--- src/rtl/pc_redirect_unit.sv ---
// Fetch PC generator with branch/jump redirect and a wrong-path flush window.
// Define BRANCH_STATS_EN to build the saturating taken/not-taken branch counters.
module pc_redirect_unit #(
    parameter logic [31:0] RESET_PC     = 32'h0000_0000,
    parameter int unsigned FLUSH_CYCLES = 2
) (
    input  logic        clk,
    input  logic        rst,
    input  logic        stall,
    input  logic        br_valid,
    input  logic        bcres,
    input  logic [31:0] br_pc,
    input  logic [31:0] br_offset,
    input  logic        jump_valid,
    input  logic [31:0] jump_target,
    output logic [31:0] pc,
    output logic        redirect,
    output logic        flush,
    output logic [15:0] taken_cnt,
    output logic [15:0] nottaken_cnt
);

    typedef enum logic {
        RUN   = 1'b0,
        FLUSH = 1'b1
    } state_t;

    localparam logic [2:0] FCNT_INIT = 3'(FLUSH_CYCLES - 1);

    state_t      state_q, state_d;
    logic [31:0] pc_q, pc_d;
    logic        redirect_q, redirect_d;
    logic        flush_q, flush_d;
    logic [2:0]  fcnt_q, fcnt_d;

    logic        take_br;
    logic        take_jmp;
    logic [31:0] br_target;
    logic [31:0] jmp_target;
    logic [31:0] pc_seq;
    logic        unused_jt_lsbs;

    // Branch beats jump; both are only honoured on the correct path (RUN).
    assign take_br    = (state_q == RUN) && br_valid && bcres;
    assign take_jmp   = (state_q == RUN) && jump_valid && !take_br;
    assign br_target  = br_pc + 32'd4 + (br_offset << 2);
    assign jmp_target = {jump_target[31:2], 2'b00};
    assign pc_seq     = pc_q + 32'd4;
    assign unused_jt_lsbs = ^jump_target[1:0];

    always_comb begin
        state_d    = state_q;
        pc_d       = pc_q;
        redirect_d = 1'b0;
        flush_d    = flush_q;
        fcnt_d     = fcnt_q;
        case (state_q)
            RUN: begin
                // A redirect is taken even while stalled so the target is never lost.
                if (take_br || take_jmp) begin
                    pc_d       = take_br ? br_target : jmp_target;
                    redirect_d = 1'b1;
                    flush_d    = 1'b1;
                    fcnt_d     = FCNT_INIT;
                    state_d    = FLUSH;
                end else if (!stall) begin
                    pc_d = pc_seq;
                end
            end
            FLUSH: begin
                if (!stall) begin
                    pc_d = pc_seq;
                    if (fcnt_q == 3'd0) begin
                        state_d = RUN;
                        flush_d = 1'b0;
                    end else begin
                        fcnt_d = fcnt_q - 3'd1;
                    end
                end
            end
            default: state_d = RUN;
        endcase
    end

    always_ff @(posedge clk or posedge rst) begin
        if (rst) begin
            state_q    <= RUN;
            pc_q       <= RESET_PC;
            redirect_q <= 1'b0;
            flush_q    <= 1'b0;
            fcnt_q     <= 3'd0;
        end else begin
            state_q    <= state_d;
            pc_q       <= pc_d;
            redirect_q <= redirect_d;
            flush_q    <= flush_d;
            fcnt_q     <= fcnt_d;
        end
    end

    assign pc       = pc_q;
    assign redirect = redirect_q;
    assign flush    = flush_q;

`ifdef BRANCH_STATS_EN
    logic [15:0] taken_q;
    logic [15:0] nottaken_q;
    logic        count_nt;

    assign count_nt = (state_q == RUN) && br_valid && !bcres;

    always_ff @(posedge clk or posedge rst) begin
        if (rst) begin
            taken_q    <= 16'd0;
            nottaken_q <= 16'd0;
        end else begin
            if (take_br && (taken_q != 16'hFFFF))
                taken_q <= taken_q + 16'd1;
            if (count_nt && (nottaken_q != 16'hFFFF))
                nottaken_q <= nottaken_q + 16'd1;
        end
    end

    assign taken_cnt    = taken_q;
    assign nottaken_cnt = nottaken_q;
`else
    assign taken_cnt    = 16'd0;
    assign nottaken_cnt = 16'd0;
`endif

endmodule

--- config.mk ---
export PLATFORM = asap7
export DESIGN_NAME = pc_redirect_unit
export DESIGN_NICKNAME = d
export VERILOG_FILES = /design/src/rtl/pc_redirect_unit.sv
export SDC_FILE = /design/constraint.sdc
export NUM_CORES = 1
export LEC_CHECK = 0
export BUFFER_PORTS_ARGS = -buffer_cell BUFx2_ASAP7_75t_R
export CORE_AREA = 1 1 15.3 15.5
export CORNER = WC
export CTS_CLUSTER_DIAMETER = 8
export DETAILED_ROUTE_END_ITERATION = 6
export DIE_AREA = 0 0 16.3 16.5
export PLACE_DENSITY = 0.76
export SLEW_MARGIN = 0
export SYNTH_ARGS = -nofsm -noshare
export SYNTH_HDL_FRONTEND = slang
export SYNTH_SLANG_ARGS = --single-unit
--- constraint.sdc ---
# times in ps, capacitances in fF
create_clock -name clk -period 1000 [get_ports clk]
set_input_delay 50 -clock clk [delete_from_list [all_inputs] [get_ports clk]]
set_output_delay 50 -clock clk [all_outputs]
set_load 10 [all_outputs]
==> Flow_metrics.wiki, run 1 <==
{| class="wikitable"
! Metric !! Value
|-
| I/O pin count || 168
|-
| Clock buffer count from CTS || 5
|-
| Top area cells in the synthesized netlist || DFFASRHQNx1_ASAP7_75t_R (18%), XNOR2x2_ASAP7_75t_R (10%), XOR2x2_ASAP7_75t_R (7.4%), AND2x2_ASAP7_75t_R (6.3%), AO21x1_ASAP7_75t_R (5.9%)
|-
| Number of DRC markers after the initial detailed-route iteration || 197
|-
| Standard-cell row count || 53
|-
| Classification of the worst setup path || reg -> reg
|-
| Post-Route Skew || 4.335 ps
|-
| Worst vdd rail ir drop || 1.136 mV
|-
| Worst reg2reg setup slack || 252 ps
|-
| Most numerous cell types in the synthesized netlist || AND2x2_ASAP7_75t_R (58), INVx1_ASAP7_75t_R (57), AO21x1_ASAP7_75t_R (54)
|-
| Total core area || 204.0 µm²
|-
| Post-route minimum period || 748.3 ps
|-
| Syn avg cell area || 0.1180 µm²
|-
| Share of cells above drive strength 1 || 45.90%
|-
| Count of distinct cell types in the synthesized netlist || 46
|-
| Area leader, netlist || DFFASRHQNx1_ASAP7_75t_R
|-
| Capture point of the worst reg-to-reg path || pc[31]
|-
| WL final || 1863 µm
|-
| Max H-tree Level || 2
|-
| DIE HEIGHT || 16.50 µm
|-
| Launch point of the critical path || pc[4]
|-
| Final layout net count || 944
|-
| Static power due to leakage || 953.2 nW
|-
| Pins over their slew limit || 0
|-
| Remaining routing DRC violations || 0
|-
| Cell with the most instances after synthesis || AND2x2_ASAP7_75t_R
|-
| R2R cell count || 8
|-
| Antenna violation net count after detailed routing || 0
|-
| Clk buf depth || 2
|-
| Post-DP HPWL || 1531 µm
|-
| Synthesis-to-finish area growth || 15.72%
|-
| Post-placement worst setup slack || 254.3 ps
|-
| Antenna diode instance count || 0
|-
| # setup viols final || 0
|-
| Final cycle utilization of the critical path || 74.83%
|-
| Via count || 6650
|-
| Cts repair resizes || 0
|-
| Placer Congestion || 0.5811
|-
| Initial DRT Pass Iterations || 4
|-
| Count of maximum capacitance violations || 0
|-
| Fraction of synthesized cell area taken by the top area cell type || 17.87%
|-
| Unrepaired setup endpoints after global routing || no
|-
| Clock edge transition at the registers on the reported setup and hold paths || 32 ps
|-
| GRT Util Overall || 8.250%
|-
| FF+latch area || 14.41 µm²
|-
| Share of synthesized area occupied by flip-flops and latches || 17.87%
|-
| Average wire per cell in the routed design || 1.967 µm
|-
| Main synth FF type || DFFASRHQNx1_ASAP7_75t_R
|-
| Largest driver fanout on the critical path || 8
|-
| Count of mapped cells out of synthesis || 683
|-
| Highest achievable clock rate || 1336 MHz
|-
| Die width || 16.30 µm
|-
| Effective utilization at floorplan || 39.51%
|-
| Drt via density || 7.022
|-
| Number of storage elements in the synthesis netlist || 38
|-
| Tightest Hold Check Type || in -> async
|-
| Start of the worst register-to-register path || pc[4]
|-
| Endpoint of the most critical setup path || pc[31]
|-
| PD cells || 3469 nW/µm²
|-
| Startpoint class of the critical path || register
|-
| Least-Margin Pin Slew || 256.5 ps
|-
| Hold Fails Final Rpt || 0
|-
| Worst Path Arrival || 802 ps
|-
| Setup TNS || 0 ps
|-
| Largest net degree at the start of global routing || 38
|-
| Count of fill cells added during filler insertion || 1168
|-
| Global-route wire length before repair || 2921 µm
|-
| Netlist Area Pre-Place || 80.60 µm²
|-
| Count of port buffers added during placement || 131
|-
| Clk sinks || 38
|-
| Min setup slack post-route || 251.7 ps
|-
| Relative slew slack || 19.85%
|-
| Root cell of the clock tree || BUFx4_ASAP7_75t_R
|-
| Total gr overflow || 0
|-
| Total of warnings raised by yosys || 1
|-
| Result of the run || complete, no violations
|-
| Clock insertion delay at the later pin of the skew report || 80 ps
|-
| Required time reported for the critical path endpoint || 1054 ps
|-
| Kind of capture point of the worst setup path || register
|-
| Area taken by multi-input logic gates || 59.31 µm²
|-
| Async set-reset flop share out of synthesis || 100.0%
|-
| Via count of the first global-routing pass || 6310
|-
| Die Outline Area || 269.0 µm²
|-
| CTS tree || built
|}
cell families after synthesis:
group | Yosys count | share of synthesized area [%]
and+or+nand+nor | 256 | 29.21
AOI/OAI and AO/OA | 170 | 24.28
buffers and inverters | 114 | 8.430
xor gates and xnor gates | 89 | 17.73
DFF | 38 | 17.87
adders and majority gates | 14 | 2.370
other | 2 | 0.1085
worst max-delay path, stage by stage, from the launching register on:
cell                     delay (ps)
DFFASRHQNx1_ASAP7_75t_R         122
OR4x1_ASAP7_75t_R                78
OR4x2_ASAP7_75t_R                88
OR4x2_ASAP7_75t_R                92
OR4x1_ASAP7_75t_R                98
OR5x1_ASAP7_75t_R                99
OR4x2_ASAP7_75t_R                76
NAND2x1_ASAP7_75t_R              18
AO221x2_ASAP7_75t_R              49
state kept, by name, indices dropped and copies added, names as in the netlist:
register / cells
fcnt_q: 3
flush: 1
pc: 32
redirect: 1
state_q: 1
per-stage QoR:
step	utilization (%)	instance area [µm²]	hold slack, ps	std cells	total power, mW
after detailed placement	45.25	92.32	55.20	936	0.3046
after CTS	45.72	93.27	16.01	947	0.3244
after global placement	45.25	92.32	55.02	936	0.3033
after global routing	45.72	93.27	14.16	947	0.3355
after floorplan	-	83.57	60.59	751	0.2692
final	45.72	93.27	18.31	947	0.3236
layout make-up:
class,count,area share [%]
Clock buffer,7,0.7035
Inverter,58,2.751
Multi-Input combinational cell,529,63.59
Sequential cell,38,15.44
Timing Repair Buffer,139,10.91
Tie cell,70,3.283
Tap cell,106,3.314
power by group:
part / internal [mW] / total (mW) / switching, mW / leakage (nW)
sequential: 0.0581 / 0.0763 / 0.0181 / 99.3
clock: 0.00859 / 0.0197 / 0.0111 / 10.1
combinational: 0.0928 / 0.228 / 0.134 / 844
total: 0.159 / 0.324 / 0.163 / 953
cells in the final DEF (no fill, tap or decap), types with 4 or more instances in the layout:
master,Yosys,layout
NAND2x1_ASAP7_75t_R,33,33
BUFx2_ASAP7_75t_R,53,140
OA21x2_ASAP7_75t_R,20,20
AO221x1_ASAP7_75t_R,12,12
OA22x2_ASAP7_75t_R,6,6
AO21x1_ASAP7_75t_R,54,54
AND4x1_ASAP7_75t_R,9,9
INVx1_ASAP7_75t_R,57,56
OA211x2_ASAP7_75t_R,21,21
DFFASRHQNx1_ASAP7_75t_R,38,38
AOI21x1_ASAP7_75t_R,7,7
NOR3x1_ASAP7_75t_R,4,4
BUFx4_ASAP7_75t_R,0,5
AO32x1_ASAP7_75t_R,11,11
AND2x2_ASAP7_75t_R,58,58
TIELOx1_ASAP7_75t_R,1,32
OAI21x1_ASAP7_75t_R,16,16
OR4x1_ASAP7_75t_R,11,11
OR2x2_ASAP7_75t_R,16,16
NOR2x1_ASAP7_75t_R,13,13
AND3x1_ASAP7_75t_R,44,44
OR3x1_ASAP7_75t_R,53,53
TIEHIx1_ASAP7_75t_R,1,38
XNOR2x2_ASAP7_75t_R,51,51
MAJx2_ASAP7_75t_R,13,13
AO22x1_ASAP7_75t_R,9,9
XOR2x2_ASAP7_75t_R,37,37
OR4x2_ASAP7_75t_R,7,7
layer usage:
metal	wire, µm	track usage, %
M6	0	0
M3	874	16.54
M2	663	18.35
M5	115	3.154
M7	0	0
M4	209	2.213
what timing repair did:
action / CTS / global route
hold buffers: 4 / 0
endpoints found under the hold margin: 3 / 0
setup buffers: 0 / 0
how the worst min path moves through the flow:
stage / endpoint / slack, ps / from / depth (start not counted)
4_1_cts: pc[1] / 16 / rst / 4
3_3_place_gp: pc[1] / 55 / rst / 2
5_1_grt: pc[1] / 14 / rst / 4
2_1_floorplan: pc[0] / 61 / br_pc[0] / 1
6_report: pc[1] / 18 / rst / 4
3_5_place_dp: pc[1] / 55 / rst / 2
No activity file was read; power rests on OpenSTA's default activity.
==> run 2: changes to the inputs <==
--- a/config.mk
+++ b/config.mk
@@ -5,13 +5,14 @@
 export SDC_FILE = /design/constraint.sdc
 export NUM_CORES = 1
 export LEC_CHECK = 0
+export ABC_AREA = 1
 export BUFFER_PORTS_ARGS = -buffer_cell BUFx2_ASAP7_75t_R
-export CORE_AREA = 1 1 15.3 15.5
+export CORE_AREA = 1 1 16.6 16.8
 export CORNER = WC
 export CTS_CLUSTER_DIAMETER = 8
 export DETAILED_ROUTE_END_ITERATION = 6
-export DIE_AREA = 0 0 16.3 16.5
-export PLACE_DENSITY = 0.76
+export DIE_AREA = 0 0 17.6 17.8
+export PLACE_DENSITY = 0.77
 export SLEW_MARGIN = 0
 export SYNTH_ARGS = -nofsm -noshare
 export SYNTH_HDL_FRONTEND = slang
==> constraint.sdc (replaced) <==
# times in ps, capacitances in fF
create_clock -name clk -period 600 [get_ports clk]
set_input_delay 30 -clock clk [delete_from_list [all_inputs] [get_ports clk]]
set_output_delay 30 -clock clk [all_outputs]
set_load 10 [all_outputs]
==> run 2 against run 1 <==
  * Routed wire length rose by 11%
  * Sequential share of layout area fell by 2.3 points
  * Cell count rose by 19%
  * Die area rose by 16%
  * Maximum frequency rose by 42%
  * Critical path type unchanged
  * Largest power group unchanged
==> Flow_metrics.wiki, run 2 <==
{| class="wikitable"
! Metric !! Value
|-
| Result of the run || complete, no violations
|-
| CP peak stage delay || 123 ps (about the same)
|-
| Post-synthesis share of cell area spent on full adders, half adders and majority gates || 2.276% (-0.094 points)
|-
| Share of power burned in the clock network || 5.7% (-0.4 points)
|-
| Commonest cells after routing, fill and taps aside || BUFx2_ASAP7_75t_R (148), INVx1_ASAP7_75t_R (104), NAND2x1_ASAP7_75t_R (75), OAI21x1_ASAP7_75t_R (72), XOR2x2_ASAP7_75t_R (63)
|-
| Count of maximum capacitance violations || 0 (unchanged)
|-
| PD cells || 5754 nW/µm² (+66%)
|-
| Largest net degree at the start of global routing || 29 (-24%)
|-
| Placer Congestion || 0.6128 (+5.5%)
|-
| Final layout net count || 1117 (+18%)
|-
| WL final || 2077 µm (+11%)
|-
| Sequential cell fraction of total power || 20.6% (-3.0 points)
|-
| Clk sinks || 38 (unchanged)
|-
| Post-route minimum period || 527.0 ps (-221.3 ps)
|-
| Async set-reset flop share out of synthesis || 100.0% (unchanged)
|-
| Count of fill cells added during filler insertion || 1366 (+17%)
|-
| Postcts setup bufs || 0 (unchanged)
|-
| Number of DRC markers after the initial detailed-route iteration || 63 (-68%)
|-
| Total core area || 243.5 µm² (+19%)
|-
| Main synth FF type || DFFASRHQNx1_ASAP7_75t_R
|-
| M4 Routed Length || 199 µm (-4.8%)
|-
| Most numerous cell types in the synthesized netlist || INVx1_ASAP7_75t_R (106), NAND2x1_ASAP7_75t_R (75), OAI21x1_ASAP7_75t_R (72)
|-
| Startpoint class of the critical path || register
|-
| Pins over their slew limit || 0 (unchanged)
|-
| Static power due to leakage || 1076 nW (+13%)
|-
| Required time reported for the critical path endpoint || 654 ps (-400 ps)
|-
| CP top delay family || simple AND/OR/NAND/NOR gates
|-
| Number of buffer and inverter instances along the worst setup path || 1 (+1)
|-
| Kind of capture point of the worst setup path || register
|-
| Tightest Hold Check Type || in -> reg
|-
| Hold Fails Final Rpt || 0 (unchanged)
|-
| Max H-tree Level || 2 (unchanged)
|-
| # setup viols final || 0 (unchanged)
|-
| Syn avg cell area || 0.1135 µm² (-3.8%)
|-
| Die width || 17.60 µm (+8.0%)
|-
| M3 WL || 1021 µm (+17%)
|-
| Least-Margin Pin Slew || 171.0 ps (-85.45 ps)
|-
| Critical path's most frequent cell || AND2x2_ASAP7_75t_R
|-
| GRT Util Overall || 8.014% (-0.24 points)
|-
| Placement Cell Area || 108.0 µm² (+17%)
|-
| Via count of the first global-routing pass || 7101 (+13%)
|-
| Post-Route Skew || 7.283 ps (+2.948 ps)
|-
| Via count || 7247 (+9.0%)
|-
| Largest driver fanout on the critical path || 13 (+5)
|-
| Remaining routing DRC violations || 0 (unchanged)
|-
| Die Outline Area || 313.3 µm² (+16%)
|-
| Antenna violation net count after detailed routing || 0 (unchanged)
|-
| Share of synthesized cell area in and, or, nand and nor gates || 30.07% (+0.86 points)
|-
| Synthesis-to-finish area growth || 14.86%
|-
| Hold_ws || 1.630 ps (-16.68 ps)
|-
| Global-route wire length before repair || 3307 µm (+13%)
|-
| Root cell of the clock tree || BUFx4_ASAP7_75t_R
|-
| Final cycle utilization of the critical path || 87.83% (+13 points)
|-
| Complex-gate fraction of the synthesized area || 26.34% (+2.1 points)
|-
| Largest family of logic cells by synthesized area || simple AND/OR/NAND/NOR gates
|-
| DIE HEIGHT || 17.80 µm (+7.9%)
|-
| Clock edge transition at the registers on the reported setup and hold paths || 42 ps (+10 ps)
|-
| Part of the total power dissipated in combinational logic || 73.7% (+3.4 points)
|-
| Commonest non-fill, non-tap cell in the layout || BUFx2_ASAP7_75t_R
|-
| Classification of the worst setup path || reg -> reg
|-
| Post-DP HPWL || 1864 µm (+22%)
|-
| Total gr overflow || 0 (unchanged)
|-
| Effective utilization at floorplan || 39.20% (-0.31 points)
|-
| Setup TNS || 0 ps (unchanged)
|-
| Standard-cell row count || 58 (+9.4%)
|-
| Initial DRT Pass Iterations || 4 (unchanged)
|-
| Highest achievable clock rate || 1898 MHz (+42%)
|-
| XOR/XNOR share of the synthesized area || 15.99% (-1.7 points)
|-
| Final cell count without fillers || 1131 (+19%)
|-
| Netlist Area Pre-Place || 95.47 µm² (+18%)
|-
| Cell with the most instances after synthesis || INVx1_ASAP7_75t_R
|-
| Count of port buffers added during placement || 131 (unchanged)
|-
| Clock buffer count from CTS || 5 (unchanged)
|-
| Number of storage elements in the synthesis netlist || 38 (unchanged)
|-
| Worst Path Arrival || 581 ps (-222 ps)
|-
| Unrepaired setup endpoints after global routing || no
|-
| Area leader, netlist || DFFASRHQNx1_ASAP7_75t_R
|-
| Total of hold buffers inserted after clock tree synthesis || 10 (+6)
|-
| Top area cells in the synthesized netlist || DFFASRHQNx1_ASAP7_75t_R (15%), XOR2x2_ASAP7_75t_R (11%), OAI21x1_ASAP7_75t_R (8.8%), AOI21x1_ASAP7_75t_R (7.6%), NAND2x1_ASAP7_75t_R (6.9%)
|-
| Share of synthesized area occupied by flip-flops and latches || 15.09% (-2.8 points)
|-
| Cts repair resizes || 0 (unchanged)
|-
| Clk buf depth || 2 (unchanged)
|-
| Internal power || 0.2818 mW (+77%)
|-
| Routed length on M2 || 724 µm (+9.2%)
|-
| Share of cells above drive strength 1 || 40.99% (-4.9 points)
|-
| Count of distinct cell types in the synthesized netlist || 37 (-20%)
|-
| Fin area || 109.7 µm² (+18%)
|-
| Clock insertion delay at the later pin of the skew report || 85 ps (+5 ps)
|-
| CTS tree || built
|-
| Net Sw Power || 0.3481 mW (+110%)
|-
| Number of flip-flops in the largest register || 32 (unchanged)
|-
| Worst vdd rail ir drop || 2.227 mV (+96%)
|-
| Highest-delay cell along the critical path || DFFASRHQNx1_ASAP7_75t_R
|-
| Sw Ratio || 55.17% (+4.8 points)
|-
| Relative slew slack || 46.55% (+27 points)
|-
| Total of warnings raised by yosys || 1 (unchanged)
|-
| I/O pin count || 168 (unchanged)
|-
| Post-placement cell count || 1111 (+19%)
|-
| Cells along the critical path || AND2x2 -> NOR2x1 -> INVx1 -> AO21x1 -> AND2x2 -> OAI21x1 -> NAND2x1
|-
| Count of mapped cells out of synthesis || 841 (+23%)
|-
| Antenna diode instance count || 0 (unchanged)
|-
| Drt via density || 6.408 (-8.8%)
|-
| Fraction of synthesized cell area taken by the top area cell type || 15.09% (-2.8 points)
|-
| Average wire per cell in the routed design || 1.836 µm (-6.7%)
|}
run 2: tightest hold or removal path, cell delays in order:
cell and delay (ps):
BUFx2_ASAP7_75t_R 25, OAI21x1_ASAP7_75t_R 16, OA21x2_ASAP7_75t_R 28, OAI22x1_ASAP7_75t_R 12
run 2: layout make-up:
type | count | area [µm²] | area share [%]
timing repair buffer | 150 | 10.96 | 9.999
clock inverter | 3 | 0.2479 | 0.2260
clock buffer | 5 | 0.5103 | 0.4654
sequential | 38 | 14.41 | 13.14
inverter | 125 | 5.788 | 5.279
tie | 70 | 3.062 | 2.792
multi-input combinational | 624 | 71.30 | 65.02
tap | 116 | 3.383 | 3.085
run 2: path summary, 6_finish.rpt:
check,slack (ps),startpoint,endpoint,depth (start not counted)
setup / recovery,73,state_q,pc[27],7
hold / removal,2,jump_target[17],pc[17],4
setup reg to reg,73,state_q,pc[27],7
hold reg to reg,87,pc[18],pc[18],1
max in group asynchronous,426,rst,pc[30],5
min in group asynchronous,18,rst,flush,4
run 2: cell families after synthesis:
kind of cell | count (synthesis)
flops | 38
buf+inv | 177
xor+xnor | 94
fa+ha+maj | 16
simple gates | 286
other cells | 2
compound gates | 228
run 2: power groups by stage:
stage | sequential (mW) | combinational, mW | clock [mW]
after floorplan | 0.127 | 0.402 | 0
after global placement | 0.131 | 0.461 | 0
after detailed placement | 0.131 | 0.465 | 0
after CTS | 0.130 | 0.466 | 0.0363
after global routing | 0.132 | 0.484 | 0.0382
final | 0.130 | 0.465 | 0.0361
run 2: per-layer routing:
| layer | global-route usage, % | vias to the layer above | part of all wire, % |
|---|---|---|---|
| M7 | 0 | - | 0.096 |
| M6 | 0 | 4 | 0.048 |
| M5 | 3.067 | 7 | 6.1 |
| M4 | 2.201 | 119 | 9.6 |
| M3 | 16.48 | 418 | 49 |
| M2 | 17.32 | 3774 | 35 |
| M1 | - | 2925 | - |
run 2: through the flow:
stage	utilization, %	power (mW)	setup slack [ps]
floorplan	-	0.5285	83.73
global placement	44.35	0.5914	52.50
detailed placement	44.35	0.5961	43.63
CTS	44.97	0.6324	76.82
global route	45.03	0.6544	57.90
finish	45.03	0.6309	73.02
==> run 3: changes to the inputs <==
--- a/config.mk
+++ b/config.mk
@@ -7,11 +7,11 @@
 export LEC_CHECK = 0
 export ABC_AREA = 1
 export BUFFER_PORTS_ARGS = -buffer_cell BUFx2_ASAP7_75t_R
-export CORE_AREA = 1 1 16.6 16.8
+export CORE_AREA = 1 1 19.6 14.3
 export CORNER = WC
 export CTS_CLUSTER_DIAMETER = 8
 export DETAILED_ROUTE_END_ITERATION = 6
-export DIE_AREA = 0 0 17.6 17.8
+export DIE_AREA = 0 0 20.6 15.3
 export PLACE_DENSITY = 0.77
 export SLEW_MARGIN = 0
 export SYNTH_ARGS = -nofsm -noshare
==> constraint.sdc (replaced) <==
# times in ps, capacitances in fF
create_clock -name clk -period 600 [get_ports clk]
set_input_delay 120 -clock clk [delete_from_list [all_inputs] [get_ports clk]]
set_output_delay 120 -clock clk [all_outputs]
set_load 10 [all_outputs]
==> run 3 against run 2 <==
  * Non-clock buffer count stayed put
  * Cell count decreased by 1.8%
  * Worst setup slack improved by 1.3 ps
  * Clock-buffer cell count rose by 3
  * Critical path depth stayed put
  * Largest cell class unchanged
==> Flow_metrics.wiki, run 3 (synthesis results as in run 2) <==
{| class="wikitable"
! Metric !! Value
|-
| Routed length on M2 || 841 µm (+16%)
|-
| Placer Congestion || 0.5978 (-2.4%)
|-
| CTS tree || built
|-
| I/O pin count || 168 (unchanged)
|-
| Largest net degree at the start of global routing || 26 (-10%)
|-
| Cells along the critical path || AND3x1 -> NOR2x1 -> AND2x2 -> BUFx2 -> AOI21x1 -> OAI21x1 -> NAND2x2
|-
| Capture point of the worst reg-to-reg path || pc[26]
|-
| Kind of capture point of the worst setup path || register
|-
| Clock buffer count from CTS || 5 (unchanged)
|-
| Count of cells along the worst hold path || 2 (-2)
|-
| Worst reg2reg setup slack || 74 ps (about the same)
|-
| Hold_ws || 66.68 ps (+65.05 ps)
|-
| Clock edge transition at the registers on the reported setup and hold paths || 33 ps (-9 ps)
|-
| Static power due to leakage || 1086 nW (+1.0%)
|-
| Die Outline Area || 315.2 µm² (+0.61%)
|-
| Post-route minimum period || 525.7 ps (-1.269 ps)
|-
| Post-Route Skew || 4.795 ps (-2.488 ps)
|-
| Worst vdd rail ir drop || 2.142 mV (-3.8%)
|-
| Sink of the worst hold path || pc[0]
|-
| Clk buf depth || 2 (unchanged)
|-
| CP peak stage delay || 122 ps (about the same)
|-
| Standard-cell row count || 48 (-17%)
|-
| Root cell of the clock tree || BUFx4_ASAP7_75t_R
|-
| Postcts setup bufs || 0 (unchanged)
|-
| Antenna diode instance count || 0 (unchanged)
|-
| Antenna violation net count after detailed routing || 0 (unchanged)
|-
| Final cycle utilization of the critical path || 87.62% (-0.21 points)
|-
| Final layout net count || 1117 (unchanged)
|-
| Largest driver fanout on the critical path || 22 (+9)
|-
| Placement Cell Area || 108.3 µm² (+0.26%)
|-
| GRT Util Overall || 8.068% (+0.054 points)
|-
| Share of cells above drive strength 1 || 40.99% (unchanged)
|-
| M4 Routed Length || 258 µm (+30%)
|-
| Relative slew slack || 33.27% (-13 points)
|-
| Synthesis-to-finish area growth || 14.52%
|-
| Average wire per cell in the routed design || 1.900 µm (+3.5%)
|-
| Number of DRC markers after the initial detailed-route iteration || 109 (+73%)
|-
| M3 WL || 866 µm (-15%)
|-
| Start of the worst register-to-register path || state_q
|-
| Launch point of the worst hold path || br_pc[0]
|-
| DIE HEIGHT || 15.30 µm (-14%)
|-
| R2R cell count || 7 (unchanged)
|-
| Cts repair resizes || 0 (unchanged)
|-
| Count of fill cells added during filler insertion || 1274 (-6.7%)
|-
| Result of the run || complete, no violations
|-
| Classification of the worst setup path || reg -> reg
|-
| Via count of the first global-routing pass || 6802 (-4.2%)
|-
| Drt via density || 6.626 (+3.4%)
|-
| Clk sinks || 38 (unchanged)
|-
| Fin area || 109.3 µm² (-0.29%)
|-
| PD cells || 5866 nW/µm² (+2.0%)
|-
| Commonest non-fill, non-tap cell in the layout || BUFx2_ASAP7_75t_R
|-
| Highest-delay cell along the critical path || DFFASRHQNx1_ASAP7_75t_R
|-
| Total core area || 240.0 µm² (-1.4%)
|-
| Startpoint class of the critical path || register
|-
| Via count || 7362 (+1.6%)
|-
| Remaining routing DRC violations || 0 (unchanged)
|-
| Global-route wire length before repair || 3288 µm (-0.57%)
|-
| # setup viols final || 0 (unchanged)
|-
| Pins over their slew limit || 0 (unchanged)
|-
| Die width || 20.60 µm (+17%)
|-
| Worst Path Arrival || 578 ps (-3 ps)
|-
| Required time reported for the critical path endpoint || 652 ps (about the same)
|-
| Number of flip-flops in the largest register || 32 (unchanged)
|-
| Max H-tree Level || 2 (unchanged)
|-
| WL final || 2111 µm (+1.6%)
|-
| Unrepaired setup endpoints after global routing || no
|-
| Total of hold buffers inserted after clock tree synthesis || 0 (-10)
|-
| Total gr overflow || 0 (unchanged)
|-
| Clock insertion delay at the later pin of the skew report || 81 ps (-4 ps)
|-
| Hold Fails Final Rpt || 0 (unchanged)
|-
| Tightest Hold Check Type || in -> reg
|-
| Count of maximum capacitance violations || 0 (unchanged)
|-
| Commonest cells after routing, fill and taps aside || BUFx2_ASAP7_75t_R (149), INVx1_ASAP7_75t_R (104), NAND2x1_ASAP7_75t_R (75), OAI21x1_ASAP7_75t_R (72), XOR2x2_ASAP7_75t_R (63)
|-
| Effective utilization at floorplan || 39.77% (+0.57 points)
|-
| Least-Margin Pin Slew || 213.5 ps (+42.51 ps)
|-
| Post-DP HPWL || 1904 µm (+2.1%)
|-
| Count of port buffers added during placement || 131 (unchanged)
|-
| Highest achievable clock rate || 1902 MHz (+0.24%)
|-
| Post-placement cell count || 1103 (-0.72%)
|-
| Final cell count without fillers || 1111 (-1.8%)
|-
| Initial DRT Pass Iterations || 3 (-1)
|}
==> run 3: worst max path at each step <==
| stage | startpoint | to | slack, ps | cells after the start |
|---|---|---|---|---|
| final | state_q | pc[26] | 74 | 7 |
| after global routing | state_q | pc[26] | 53 | 7 |
| after CTS | state_q | pc[26] | 74 | 7 |
| after detailed placement | br_pc[3] | pc[29] | -13 | 16 |
| after global placement | br_pc[3] | pc[29] | -9 | 16 |
| after floorplan | br_pc[3] | pc[19] | 26 | 15 |
==> run 3: area by class of cell <==
| cell class | count | area (µm²) | area share, % |
|---|---|---|---|
| Clock buffer | 8 | 1.035 | 0.9468 |
| Tie cell | 70 | 3.062 | 2.800 |
| Timing Repair Buffer | 150 | 10.95 | 10.01 |
| Tap cell | 96 | 2.799 | 2.560 |
| Inverter | 125 | 5.788 | 5.294 |
| Sequential cell | 38 | 14.41 | 13.18 |
| Multi-Input combinational cell | 624 | 71.30 | 65.21 |
==> run 3: power breakdown <==
part           internal (mW)  total [mW]  switching (mW)
Sequential             0.101       0.130          0.0291
Combinational          0.167       0.467           0.299
Clock                 0.0249      0.0442          0.0193
Total                  0.293       0.641           0.347
==> run 3: metal layers <==
layer  up-vias  track usage (%)  part of all wire [%]
M1        2921                -                     -
M2        3810            20.18                    40
M3         514            14.02                    41
M4         117            2.165                    12
M5           0            3.188                   6.8
M6           0                0                     0
M7           -                0                     0
==> run 3: stage by stage <==
step           utilization, %  power (mW)  setup TNS [ps]  setup slack (ps)
3_5_place_dp            45.12      0.5983          -34.81            -12.54
3_3_place_gp            45.12      0.5944          -12.62            -9.305
2_1_floorplan               -      0.5285               0             25.98
6_report                45.55      0.6414               0             74.29
4_1_cts                 45.55      0.6426               0             74.31
5_1_grt                 45.55      0.6656               0             52.72
==> run 3: critical path: cells and delay by family (launching register included) <==
family	cells	cell delay, ps
flops	1	122
buf+inv	1	81
simple gates	4	210
compound gates	2	77
